## src/rtl/clkdiv_pkg.sv

```systemverilog
// clkdiv_pkg: shared state encoding, mode constants and reset divisor for the divider.
// Latency: n/a (types and constants only).
// Backpressure: n/a.
package clkdiv_pkg;

  // Divider sequencing states
  typedef enum logic [1:0] {
    ST_IDLE = 2'd0,
    ST_RUN  = 2'd1,
    ST_STEP = 2'd2,
    ST_STOP = 2'd3
  } state_t;

  // Values of the mode input
  localparam logic MODE_FREE = 1'b0;
  localparam logic MODE_STEP = 1'b1;

  // Half-period divisor after reset: 6 device cycles per phase, 12 per period
  localparam int CLKDIV_DEFAULT_DIV = 5;

endpackage

```

## src/rtl/clk_phase_counter.sv

```systemverilog
// clk_phase_counter: counts device cycles within one clk phase, flags count==div.
// Latency: tc is combinational from the registered count; clear/wrap take effect next cycle.
// Backpressure: none; enable simply holds the count.
module clk_phase_counter
  import clkdiv_pkg::*;
#(
  parameter int DIV_W = 16
) (
  input  logic             clock,
  input  logic             reset,
  input  logic             clear,
  input  logic             enable,
  input  logic [DIV_W-1:0] div,
  output logic             tc
);

  logic [DIV_W-1:0] count;

  // Terminal count marks the last device cycle of the current phase
  assign tc = (count == div);

  // Phase counter: clear wins, otherwise wrap to zero at terminal count
  always_ff @(posedge clock or posedge reset) begin
    if (reset) begin
      count <= '0;
    end else if (clear) begin
      count <= '0;
    end else if (enable) begin
      count <= tc ? '0 : count + DIV_W'(1);
    end
  end

endmodule

```

## src/rtl/clock_divider_prog.sv

```systemverilog
// clock_divider_prog: programmable half-period clock divider with free-run/step modes and runt-free stop.
// Latency: clk rises on the edge that leaves IDLE; each phase lasts div+1 device cycles; done one cycle after the last fall.
// Backpressure: none; enable/finish request a stop, which waits out a high phase when GLITCH_FREE=1.
module clock_divider_prog #(
  parameter int DIV_W       = 16,
  parameter int CNT_W       = 16,
  parameter int DEFAULT_DIV = clkdiv_pkg::CLKDIV_DEFAULT_DIV,
  parameter bit GLITCH_FREE = 1'b1
) (
  input  logic             clock,
  input  logic             reset,
  input  logic             enable,
  input  logic             finish,
  input  logic             mode,
  input  logic             start,
  input  logic [CNT_W-1:0] step_count,
  input  logic             load,
  input  logic [DIV_W-1:0] div_in,
  output logic             load_ack,
  output logic             clk,
  output logic             rise_stb,
  output logic             fall_stb,
  output logic             busy,
  output logic             done,
  output logic [CNT_W-1:0] cycle_cnt
);

  import clkdiv_pkg::*;

  state_t           state;
  logic [DIV_W-1:0] div_act;
  logic [DIV_W-1:0] div_pend;
  logic             pend_vld;
  logic [CNT_W-1:0] step_tgt;
  logic             done_arm;

  logic run_ok;
  logic active;
  logic tc;
  logic cnt_clr;
  logic fall_now;
  logic apply_pt;

  assign run_ok = enable & ~finish;
  assign active = (state == ST_RUN) || (state == ST_STEP);
  assign busy   = (state != ST_IDLE);

  // Counter is held at zero in IDLE and on any abort that drops clk immediately
  assign cnt_clr = (state == ST_IDLE) ||
                   (active && !run_ok && (!clk || !GLITCH_FREE));

  // A normal fall happens at terminal count while high, unless a hard stop pre-empts it
  assign fall_now = clk && tc &&
                    ((state == ST_STOP) || (active && (run_ok || GLITCH_FREE)));

  // Divisor may only change between phases: every IDLE cycle or on a fall edge
  assign apply_pt = (state == ST_IDLE) || fall_now;

  clk_phase_counter #(
    .DIV_W (DIV_W)
  ) u_phase_cnt (
    .clock  (clock),
    .reset  (reset),
    .clear  (cnt_clr),
    .enable (1'b1),
    .div    (div_act),
    .tc     (tc)
  );

  // Divisor shadow: a load at an apply point goes straight in, otherwise it waits in pending
  always_ff @(posedge clock or posedge reset) begin
    if (reset) begin
      div_act  <= DIV_W'(DEFAULT_DIV);
      div_pend <= '0;
      pend_vld <= 1'b0;
      load_ack <= 1'b0;
    end else begin
      load_ack <= 1'b0;
      if (apply_pt) begin
        if (load) begin
          div_act  <= div_in;
          pend_vld <= 1'b0;
          load_ack <= 1'b1;
        end else if (pend_vld) begin
          div_act  <= div_pend;
          pend_vld <= 1'b0;
          load_ack <= 1'b1;
        end
      end else if (load) begin
        div_pend <= div_in;
        pend_vld <= 1'b1;
      end
    end
  end

  // Sequencer: state, output clock, edge strobes, rise counter and burst completion
  always_ff @(posedge clock or posedge reset) begin
    if (reset) begin
      state     <= ST_IDLE;
      clk       <= 1'b0;
      rise_stb  <= 1'b0;
      fall_stb  <= 1'b0;
      done      <= 1'b0;
      done_arm  <= 1'b0;
      step_tgt  <= '0;
      cycle_cnt <= '0;
    end else begin
      rise_stb <= 1'b0;
      fall_stb <= 1'b0;
      done     <= done_arm;
      done_arm <= 1'b0;
      case (state)
        ST_IDLE: begin
          clk <= 1'b0;
          if (run_ok && (mode == MODE_FREE)) begin
            state     <= ST_RUN;
            clk       <= 1'b1;
            rise_stb  <= 1'b1;
            cycle_cnt <= CNT_W'(1);
          end else if (run_ok && (mode == MODE_STEP) && start) begin
            if (step_count != '0) begin
              state     <= ST_STEP;
              step_tgt  <= step_count;
              clk       <= 1'b1;
              rise_stb  <= 1'b1;
              cycle_cnt <= CNT_W'(1);
            end else begin
              // Empty burst: report completion without producing any edge
              done <= 1'b1;
            end
          end
        end
        ST_RUN, ST_STEP: begin
          if (!run_ok) begin
            if (!clk) begin
              state <= ST_IDLE;
            end else if (GLITCH_FREE) begin
              if (tc) begin
                clk      <= 1'b0;
                fall_stb <= 1'b1;
                state    <= ST_IDLE;
              end else begin
                state <= ST_STOP;
              end
            end else begin
              // Hard stop truncates the high phase and is not a real fall
              clk   <= 1'b0;
              state <= ST_IDLE;
            end
          end else if (tc) begin
            clk <= ~clk;
            if (clk) begin
              fall_stb <= 1'b1;
              // cycle_cnt equals the number of periods begun; this fall closes the last one
              if ((state == ST_STEP) && (cycle_cnt == step_tgt)) begin
                state    <= ST_IDLE;
                done_arm <= 1'b1;
              end
            end else begin
              rise_stb  <= 1'b1;
              cycle_cnt <= cycle_cnt + CNT_W'(1);
            end
          end
        end
        ST_STOP: begin
          if (tc) begin
            clk      <= 1'b0;
            fall_stb <= 1'b1;
            state    <= ST_IDLE;
          end
        end
        default: begin
          state <= ST_IDLE;
          clk   <= 1'b0;
        end
      endcase
    end
  end

endmodule
```

## config.mk

```make
export PLATFORM = ihp-sg13g2
export DESIGN_NAME = clock_divider_prog
export DESIGN_NICKNAME = d
export VERILOG_FILES = /design/src/rtl/clkdiv_pkg.sv /design/src/rtl/clk_phase_counter.sv /design/src/rtl/clock_divider_prog.sv
export SDC_FILE = /design/constraint.sdc
export NUM_CORES = 1
export LEC_CHECK = 0
export ABC_AREA = 1
export BUFFER_PORTS_ARGS = -buffer_cell sg13g2_buf_2
export CORE_MARGIN = 17
export CORE_UTILIZATION = 35
export DETAILED_ROUTE_END_ITERATION = 10
export PLACE_DENSITY = 0.55
export SETUP_SLACK_MARGIN = 0.15
export SKIP_CTS_REPAIR_TIMING = 1
export SYNTH_ARGS = -nofsm -noshare
export SYNTH_HDL_FRONTEND = slang
export SYNTH_HIERARCHICAL = 1
export SYNTH_SLANG_ARGS = --single-unit
```

## constraint.sdc

```tcl
create_clock -name clock -period 2.4 [get_ports clock]
set_input_delay 0.36 -clock clock [delete_from_list [all_inputs] [get_ports clock]]
set_output_delay 0.36 -clock clock [all_outputs]
set_load 0.05 [all_outputs]
```

# Yosys cells after proc, flatten, opt, wreduce, memory -nomap -nowiden
# Cells that the tools add are included.
[word_totals]
regBits = 89
latchBits = 0
mem_bits_rw = 0
romBits = 0
inputBits = 39
out_inout_bits = 22
wordCells = 117
mem_count = 0
[op_classes]
n_addsub = 2
n_mul = 0
n_div = 0
n_lt_le_gt_ge = 0
n_eq_ne = 14
shift = 0
mux = 55
bitwise = 6
n_reduce_logical = 27
[op_table]
columns = ["operator", "count"]
rows = [
  ["two-way mux 16 bit", 10],
  ["adder 16 x 1 -> 16 bit (second input constant)", 2],
  ["== test 16 bit", 2],
  ["one-hot mux 16 bit (2 select lines)", 1],
  ["two-way mux 1 bit", 30],
  ["two-way mux 2 bit", 10],
  ["nonzero test 16 bit", 1],
  ["AND reduction 6 bit", 2],
  ["!= test 3 bit (second input constant)", 3],
  ["logical AND 1 bit", 8],
  ["!= test 2 bit (second input constant)", 4],
  ["nonzero test 2 bit", 4],
  ["!= test 3 x 1 -> 1 bit (second input constant)", 2],
  ["one-hot mux 2 bit (3 select lines)", 1],
  ["AND reduction 2 bit", 3],
  ["inverter 1 bit", 5],
  ["== test 2 bit (second input constant)", 2],
  ["logical OR 1 bit", 4],
  ["one-hot mux 1 bit (2 select lines)", 2],
  ["AND reduction 4 bit", 1],
  ["one-hot mux 1 bit (3 select lines)", 1],
  ["== test 2 x 1 -> 1 bit (second input constant)", 1],
  ["logical NOT 1 bit", 2],
  ["logical NOT 2 bit", 1],
  ["other kinds (2)", 2],
]

# Logic depth before layout (Yosys ltp)
# Gate-level depths: netlist (run 1).
[depth]
ltp_word = 7
depth_mapped = 13
depth_no_buf = 13

# By module
# The synthesis (run 1) kept the hierarchy.
[by_module_without_submodules]
columns = ["mod", "n_inst", "cells_per_inst", "area_per_inst_um2", "seq_area_each_um2"]
rows = [
  ["clock_divider_prog", 1, 453, 6860.2, 3576.2],
  ["clk_phase_counter", 1, 132, 1843.4, 783.8],
]

# Worst setup path before layout (run 1)
# No wires, ideal clock.
[synth_path]
path_kind = "reg2reg"
start = "register u_phase_cnt.count[2]"
end = "register div_act[13]"
arrival_ns = 1.411
required_time_ns = 2.278
path_slack_ns = 0.867
stages_incl_launch_ff = 11
n_path_buf = 2
path_cell_list = "dfrbpq_1 > xnor2_1 > nand2_1 > nor3_1 > nand2_1 > nor2_1 > a21o_1 > and2_1 > buf_2 > buf_2 > mux2_1"
[synth_via]
elab_chain_cells = 5
[synth_rtl]
columns = ["element", "line", "rtl"]
rows = [
  ["start, declared", "clk_phase_counter.sv:17", "logic [DIV_W-1:0] count;"],
  ["start signal, assigned", "clk_phase_counter.sv:29", "count <= tc ? '0 : count + DIV_W'(1);"],
  ["== test 16 bit", "clk_phase_counter.sv:20", "assign tc = (count == div);"],
  ["via tc", "clock_divider_prog.sv:39", "logic tc;"],
  ["logical AND 1 bit (2 in a row)", "clock_divider_prog.sv:53", "assign fall_now = clk && tc &&"],
  ["logical OR 1 bit", "clock_divider_prog.sv:57", "assign apply_pt = (state == ST_IDLE) || fall_now;"],
  ["AND reduction 2 bit (no source line)", "--", ""],
  ["end signal, assigned", "clock_divider_prog.sv:73", "div_act <= DIV_W'(DEFAULT_DIV);"],
  ["end signal, assigned", "clock_divider_prog.sv:81", "div_act <= div_in;"],
  ["end signal, assigned", "clock_divider_prog.sv:85", "div_act <= div_pend;"],
  ["end, declared", "clock_divider_prog.sv:31", "logic [DIV_W-1:0] div_act;"],
]
# The timed path passes the listed nets, and every way through them passes these cells.
# A chain may end at the register's enable or synchronous reset.

# Final worst setup path (run 1)
[layout_path]
start = "register u_phase_cnt.count[2]"
end = "register div_act[7]"
# Same word-level chain as after synthesis.

==> impl_metrics.toml, run 1 <==
[route]
avgRoutedWirePerCell_microns = 24.3
drc = 0
routed-wl-metal4_microns = 495
metal2_length_microns = 8180
dr.first_iter.drc_count = 293
vias = 3998
ant_nets = 0
dr.pass1.iters = 4
routed_wl_microns = 16700
wl_metal3_microns = 8040
avgViaCountPerCell = 5.81

[global_routing]
grt-ovfl-total = 0
top_usage_layer = "Metal2"
grt_max_degree = 17
grt_use_metal2_pct = 14.9
metal4_usage_pct = 0.0606
grt_pass1_vias = 4113
grt_pass1_wl_microns = 26600
grtUsagemetal3_pct = 10.8
grtUsageTotal_pct = 6.34
antenna_found_initial = 0

[placement]
hpwl_microns = 13600
gp_congestion = 0.489
io_buffers = 60

[timing]
setup_tns_ns = 0
max_slew_margin_pct = 81.3
rsz0062_at_grt = "false"
slew_viol_final = 0
hold_viol_final = 0
clock_skew_ns = 0.00651
tightest_slew_ns = 0.468
drv_fanout = 1
timing.final.crit_share_pct = 75.9
fin_crit_ns = 1.82
max_freq_ghz = 0.549
finalSetupViolCount = 0

[clocking]
tritoncts = "built"
htree_levels = 4
clkSinkCount = 89
worstSkewPairLatency_ns = 0.30
ctsLongestPathBuffers = 2
cts-buffers-inserted = 17
clk_pin_slew_ns = 0.03
cts-root-buf = "buf_8"

[worst_hold_path]
hold_class = "in2reg"

[yosys]
synthFlopType = "dfrbpq_1"
synth_top_cells_by_area = "dfrbpq_1 50%, nand2_1 9.2%, o21ai_1 6.8%, inv_1 5.1%, nor2_1 4.5%"
yosysSeqAreaShare_pct = 50.1
syn_area_sq_um = 8700
ys_warn_count = 4
synth-seq-cells = 89
synth_cell_type_count = 32
yosys.area.top_type_share_pct = 50.1
yosys.area.top_type = "dfrbpq_1"
synthCells = 585
synth.avg_cell_area_sq_um = 14.9

[die]
start_util_pct = 35.8
core_sq_um = 24300
taps = 0
placementRows = 41
die_y_microns = 192
dieArea_sq_um = 36700
io_pins = 61
die_w_microns = 192

[worst_setup_path]
path_class = "reg2reg"
worst_ep_arrival_time_ns = 2.00
cp-end-kind = "register"
critPathLaunchType = "register"
cp.required_ns = 2.58
critPathMaxFanout = 8

[final_layout]
diodes = 0
area_growth_pct = 16.5
fin_util_pct = 41.7
drive_gt1_share_pct = 14.0
n_fill_cell = 1523
nNetsFinal = 722

[pwr]
p_leak_nw = 937
ir_drop_mv = 6.07
powerDensity_nw_per_um2 = 588
power.total_w = 0.00596

[job]
drv_cap = 0

[run_status]
violations = "fanout limit"
status = "finished with violations"
==> routing by layer <==
metal	share of wire, %	up-vias
Metal1	-	2151
Metal5	0	-
Metal2	49	1773
Metal4	3.0	0
Metal3	48	74
==> final timing paths <==
path / start / endpoint / slack (ns) / cells after the start
min in group asynchronous: reset / u_phase_cnt/count[8] / 0.41 / 2
worst min register to register: done_arm / done / 0.28 / 2
max in group asynchronous: reset / cycle_cnt[9] / 1.44 / 4
worst min-delay path: div_in[0] / div_pend[0] / 0.24 / 3
worst max register to register: u_phase_cnt/count[2] / div_act[7] / 0.58 / 9
worst max-delay path: u_phase_cnt/count[2] / div_act[7] / 0.58 / 9
==> metrics by stage <==
step           cells  worst slack, ns  hold WS, ns  instance area (sq um)
4_1_cts          688            0.521        0.210                  10100
3_5_place_dp     664            0.551        0.278                   9350
3_3_place_gp     664            0.519        0.263                   9350
5_1_grt          688            0.347        0.216                  10100
2_1_floorplan    586            0.561        0.250                   8710
6_report         688            0.578        0.236                  10100
==> final cells by class <==
type	count	area, sq um	share of cell area, %
sequential	89	4360	43.0
multi-input combinational	399	3750	37.0
timing repair buffer	91	771	7.61
clock buffer	17	749	7.39
inverter	83	455	4.49
clock inverter	7	38.1	0.376
tie	2	14.5	0.143
==> cell usage after synthesis (all sizes together) (8+ instances only) <==
cell type,n
xnor2,23
buf,13
inv,83
o21ai,65
a21oi,22
nand3,29
nor2,59
nor3,23
nor2b,8
dfrbpq,89
mux2,19
nand2,116
==> flip-flops by register name, indices dropped and copies added, names as in the netlist, 2 cells and up <==
register and cells:
cycle_cnt 16, div_act 16, div_pend 16, step_tgt 16, u_phase_cnt/count 16, state 2
==> placed cells by master, fill, tap and decap left out <==
| master | n |
|---|---|
| nor3_2 | 3 |
| a21oi_1 | 22 |
| buf_1 | 30 |
| mux2_1 | 19 |
| dfrbpq_1 | 89 |
| buf_16 | 16 |
| xor2_1 | 7 |
| nand4_1 | 2 |
| a21o_1 | 2 |
| tiehi | 2 |
| nor2_1 | 54 |
| nor2b_1 | 7 |
| nor2b_2 | 1 |
| nand2_2 | 6 |
| o21ai_1 | 65 |
| or2_1 | 2 |
| nor3_1 | 20 |
| nand2b_1 | 6 |
| and3_1 | 1 |
| buf_8 | 1 |
| buf_2 | 61 |
| nand2b_2 | 1 |
| xnor2_1 | 23 |
| nor4_1 | 5 |
| nor2_2 | 5 |
| a221oi_1 | 1 |
| a22oi_1 | 3 |
| nand2_1 | 110 |
| nand3_1 | 29 |
| nand3b_1 | 2 |
| inv_1 | 88 |
| inv_2 | 2 |
| and2_1 | 3 |
==> worst max-delay path, stage by stage, from the launching register on <==
cell and delay, ns:
dfrbpq_1 0.24, xnor2_1 0.12, nand2_1 0.06, nor3_1 0.10, nand2_1 0.08, nor2_1 0.24, a21o_1 0.22, and2_1 0.20
buf_1 0.25, mux2_1 0.21
==> where the power goes <==
part	total [W]	switching, W	internal [W]
clock network	0.00146	0.000456	0.00101
logic	0.00150	0.000905	0.000593
registers	0.00300	0.000262	0.00274
total	0.00596	0.00162	0.00434
==> cell families after synthesis <==
logic type	Yosys count	synth area share, %
mux	19	3.96
compound gates	93	9.90
flops	89	50.1
xor+xnor	30	5.00
other cells	1	0.0834
buf+inv	96	6.73
simple gates	257	24.2
Note: power is estimated with default switching activity, not from simulation.
==> run 2, diff against run 1 <==
==> constraint.sdc (replaced) <==
create_clock -name clock -period 1.9 [get_ports clock]
set_input_delay 0.285 -clock clock [delete_from_list [all_inputs] [get_ports clock]]
set_output_delay 0.285 -clock clock [all_outputs]
set_load 0.05 [all_outputs]
==> impl_metrics.toml, run 2 (synthesized netlist as in run 1, its figures left out) <==
[worst_setup_path]
r2r_slack_ns = 0.34
worst_ep_arrival_time_ns = 1.73
cp-end-kind = "register"
critPathLaunchType = "register"
cp.required_ns = 2.07
path_class = "reg2reg"
critPathMaxFanout = 6

[route]
ant_nets = 0
avgViaCountPerCell = 5.89
vias = 4110
avgRoutedWirePerCell_microns = 24.5
drc = 0
dr.first_iter.drc_count = 220
routed_wl_microns = 17100
dr.pass1.iters = 4

[timing]
timing.final.crit_share_pct = 82.3
max_freq_ghz = 0.639
tightest_slew_ns = 0.362
clock_skew_ns = 0.0113
drv_fanout = 1
hold_viol_final = 0
finalSetupViolCount = 0
max_slew_margin_pct = 85.6
rsz0062_at_grt = "false"
fin_crit_ns = 1.56
setup_tns_ns = 0
slew_viol_final = 0

[die]
core_sq_um = 24300
placementRows = 41
start_util_pct = 35.8
die_y_microns = 192
dieArea_sq_um = 36700
die_w_microns = 192
taps = 0
io_pins = 61

[clocking]
ctsLongestPathBuffers = 2
cts-buffers-inserted = 17
htree_levels = 4
cts-root-buf = "buf_8"
worstSkewPairLatency_ns = 0.30
clkSinkCount = 89
clk_pin_slew_ns = 0.03
tritoncts = "built"

[final_layout]
diodes = 0
area_growth_pct = 17.6
final_common_cell = "nand2_1"
fin_util_pct = 42.1
drive_gt1_share_pct = 15.0
layout_common_cells = "110 x nand2_1, 89 x dfrbpq_1, 87 x inv_1, 66 x buf_2, 65 x o21ai_1"
nNetsFinal = 732

[job]
drv_cap = 0

[global_routing]
antenna_found_initial = 0
grt_max_degree = 17
grtUsageTotal_pct = 6.52
grt_pass1_vias = 4236
grt-ovfl-total = 0
grt_pass1_wl_microns = 27300

[worst_hold_path]
hold_class = "in2reg"

[run_status]
status = "finished with violations"
violations = "fanout limit"

[pwr]
powerDensity_nw_per_um2 = 740
p_leak_nw = 928
ir_drop_mv = 19.5

[placement]
gp_congestion = 0.488
hpwl_microns = 13700
io_buffers = 60
run 2: worst paths after layout:
path	startpoint	endpoint	cells past startpoint
setup / recovery	u_phase_cnt/count[2]	cycle_cnt[4]	13
hold / removal	step_count[13]	step_tgt[13]	3
setup reg to reg	u_phase_cnt/count[2]	cycle_cnt[4]	13
hold reg to reg	done_arm	done	2
max in group asynchronous	reset	div_pend[15]	4
min in group asynchronous	reset	u_phase_cnt/count[7]	2
run 2: final cells by class:
type | instances | area [sq um]
clock buffer | 17 | 749
multi-input combinational | 399 | 3760
sequential | 89 | 4360
tie | 2 | 14.5
clock inverter | 7 | 38.1
fill | 1537 | 14100
inverter | 83 | 457
timing repair buffer | 101 | 860
run 2: metrics by stage:
step / hold WS (ns) / instances / setup WS [ns] / total power [W] / cell area, sq um
after floorplan: 0.250 / 586 / 0.367 / 0.00515 / 8710
after global placement: 0.272 / 674 / 0.259 / 0.00569 / 9430
after detailed placement: 0.271 / 674 / 0.233 / 0.00573 / 9430
after CTS: 0.135 / 698 / 0.222 / 0.00761 / 10200
after global routing: 0.124 / 698 / 0.169 / 0.00798 / 10200
final: 0.159 / 698 / 0.336 / 0.00758 / 10200
run 2: where the power goes:
group	internal [W]	switching, W
registers	0.00346	0.000331
logic	0.000774	0.00115
clock network	0.00127	0.000588
run 2: routing by layer:
layer	global-route usage, %	vias to the layer above	wire length [microns]
Metal1	-	2162	-
Metal2	15.7	1878	8910
Metal3	10.9	68	8000
Metal4	0	2	223
Metal5	0	-	1
run 2: critical path, cell delays in order, from the launching register on:
cell and delay (ns):
dfrbpq_1 0.25, xnor2_1 0.12, nand2_1 0.06, nor3_1 0.09
nand2_1 0.10, nor2_2 0.12, nand3_1 0.13, nand2b_2 0.06
inv_2 0.04, nand2_2 0.06, buf_1 0.14, buf_1 0.14
nand3_1 0.09, o21ai_1 0.05
==> run 3, diff against run 2 <==
--- a/config.mk
+++ b/config.mk
@@ -10,7 +10,7 @@
 export CORE_MARGIN = 17
 export CORE_UTILIZATION = 35
 export DETAILED_ROUTE_END_ITERATION = 10
-export PLACE_DENSITY = 0.55
+export PLACE_DENSITY = 0.57
 export SETUP_SLACK_MARGIN = 0.15
 export SKIP_CTS_REPAIR_TIMING = 1
 export SYNTH_ARGS = -nofsm -noshare
==> constraint.sdc (replaced) <==
create_clock -name clock -period 1.4 [get_ports clock]
set_input_delay 0.21 -clock clock [delete_from_list [all_inputs] [get_ports clock]]
set_output_delay 0.21 -clock clock [all_outputs]
set_load 0.05 [all_outputs]
==> impl_metrics.toml, run 3 (synthesized netlist as in run 1, its figures left out) <==
[clocking]
cts-buffers-inserted = 17
tritoncts = "built"
cts-root-buf = "buf_8"
htree_levels = 4
worstSkewPairLatency_ns = 0.30
clk_pin_slew_ns = 0.03
ctsLongestPathBuffers = 2
clkSinkCount = 89

[pwr]
power.total_w = 0.0108
p_comb_share_pct = 28.0
sw_frac_of_total_pct = 27.6
internal_power_w = 0.00782
p_clk_share_pct = 24.1
ir_drop_mv = 31.6
p_sw_w = 0.00299
p_leak_nw = 897
powerDensity_nw_per_um2 = 983
power_frac_seq_pct = 47.9

[worst_setup_path]
r2r_end = "cycle_cnt[8]"
r2r_slack_ns = 0.06
cp.required_ns = 1.57
path_cells = "nand2_1 -> nor2_2 -> nand3_1 -> buf_1 -> buf_1 -> buf_1 -> buf_1 -> buf_1 -> buf_1 -> a21oi_1 -> nand3_1 -> o21ai_1"
worst_ep_arrival_time_ns = 1.51
critPathLaunchType = "register"
cp_slowest_stage_delay_ns = 0.22
critPathMaxFanout = 6
cp-end-kind = "register"
rr_worst_depth = 12
path_common_cell = "buf_1"
reg2reg_from = "cycle_cnt[3]"
crit_buf_inv = 6
crit_cells = 12
path_class = "reg2reg"
critPathSlowestCell = "dfrbpq_2"
critPathTopFamily = "buffers and inverters"

[final_layout]
multiInputGateArea_sq_um = 3910
final_common_cell = "nand2_1"
nNetsFinal = 772
area_growth_pct = 26.3
fin_util_pct = 45.2
stdcell_count = 745
drive_gt1_share_pct = 23.6
final_area_sq_um = 11000
layout_common_cells = "96 x nand2_1, 85 x inv_1, 70 x dfrbpq_1, 68 x buf_2"
n_fill_cell = 1490
diodes = 0
regArea_sq_um = 4390

[route]
avgViaCountPerCell = 5.66
routed_wl_microns = 17900
avgRoutedWirePerCell_microns = 24.0
dr.pass1.iters = 4
dr.first_iter.drc_count = 200
drc = 0
vias = 4216
ant_nets = 0

[worst_hold_path]
hold_end = "step_tgt[5]"
hold_class = "in2reg"
hold_depth = 3
hp-start = "step_count[5]"

[timing]
fin_crit_ns = 1.34
slew_viol_final = 0
whs_ns = 0.0837
hold_viol_final = 0
rsz0062_at_grt = "true"
timing.final.crit_share_pct = 95.5
finalSetupViolCount = 0
max_slew_margin_pct = 86.5
drv_fanout = 1
clock_skew_ns = 0.0121
tightest_slew_ns = 0.339
max_freq_ghz = 0.748

[global_routing]
grt_pass1_vias = 4306
grt_max_degree = 17
antenna_found_initial = 0
grt_pass1_wl_microns = 27300
grtUsageTotal_pct = 6.47
grt-ovfl-total = 0

[job]
drv_cap = 0

[die]
taps = 0
die_y_microns = 192
io_pins = 61
core_sq_um = 24300
placementRows = 41
start_util_pct = 35.8
die_w_microns = 192
dieArea_sq_um = 36700

[placement]
placedInstanceArea_sq_um = 9600
gp_congestion = 0.522
io_buffers = 60
dp_cells = 686
hpwl_microns = 13700

[run_status]
status = "finished with violations"
violations = "fanout limit"
run 3: tightest hold or removal path, cell delays in order:
cell and delay (ns):
buf_2 0.06, nand2_1 0.04, o21ai_1 0.04
run 3: final cells by class:
cell class | instances | area share, %
multi-input cells | 399 | 35.6
repair buffers | 141 | 12.5
clock buffers | 24 | 7.28
inverters | 83 | 4.19
clock inverters | 7 | 0.347
flip-flops and latches | 89 | 40.0
tie cells | 2 | 0.132
run 3: layer usage:
metal	global-route usage (%)	up-vias	wire, microns
Metal1	-	2259	-
Metal2	14.5	1875	8810
Metal3	11.7	82	8720
Metal4	0	0	340
Metal5	0	-	0
run 3: power groups by stage:
stage / clock [W] / combinational [W] / sequential, W
floorplan: 0 / 0.00178 / 0.00532
global placement: 0 / 0.00265 / 0.00519
detailed placement: 0 / 0.00268 / 0.00520
CTS: 0.00266 / 0.00270 / 0.00517
global route: 0.00274 / 0.00334 / 0.00526
finish: 0.00261 / 0.00303 / 0.00517
run 3: worst max path at each step:
stage	start	to	slack [ns]
after global routing	u_phase_cnt/count[0]	cycle_cnt[4]	-0.06
after CTS	u_phase_cnt/count[15]	div_pend[7]	-0.08
after global placement	div_act[15]	div_pend[9]	-0.01
final	cycle_cnt[3]	cycle_cnt[8]	0.06
after detailed placement	div_act[15]	div_pend[7]	-0.05
after floorplan	u_phase_cnt/count[2]	div_act[13]	0.11
run 3: metrics by stage:
stage | TNS, ns | setup WS (ns)
floorplan | 0 | 0.114
global placement | -0.0274 | -0.0143
detailed placement | -0.505 | -0.0504
CTS | -0.915 | -0.0794
global route | -0.815 | -0.0583
finish | 0 | 0.0636
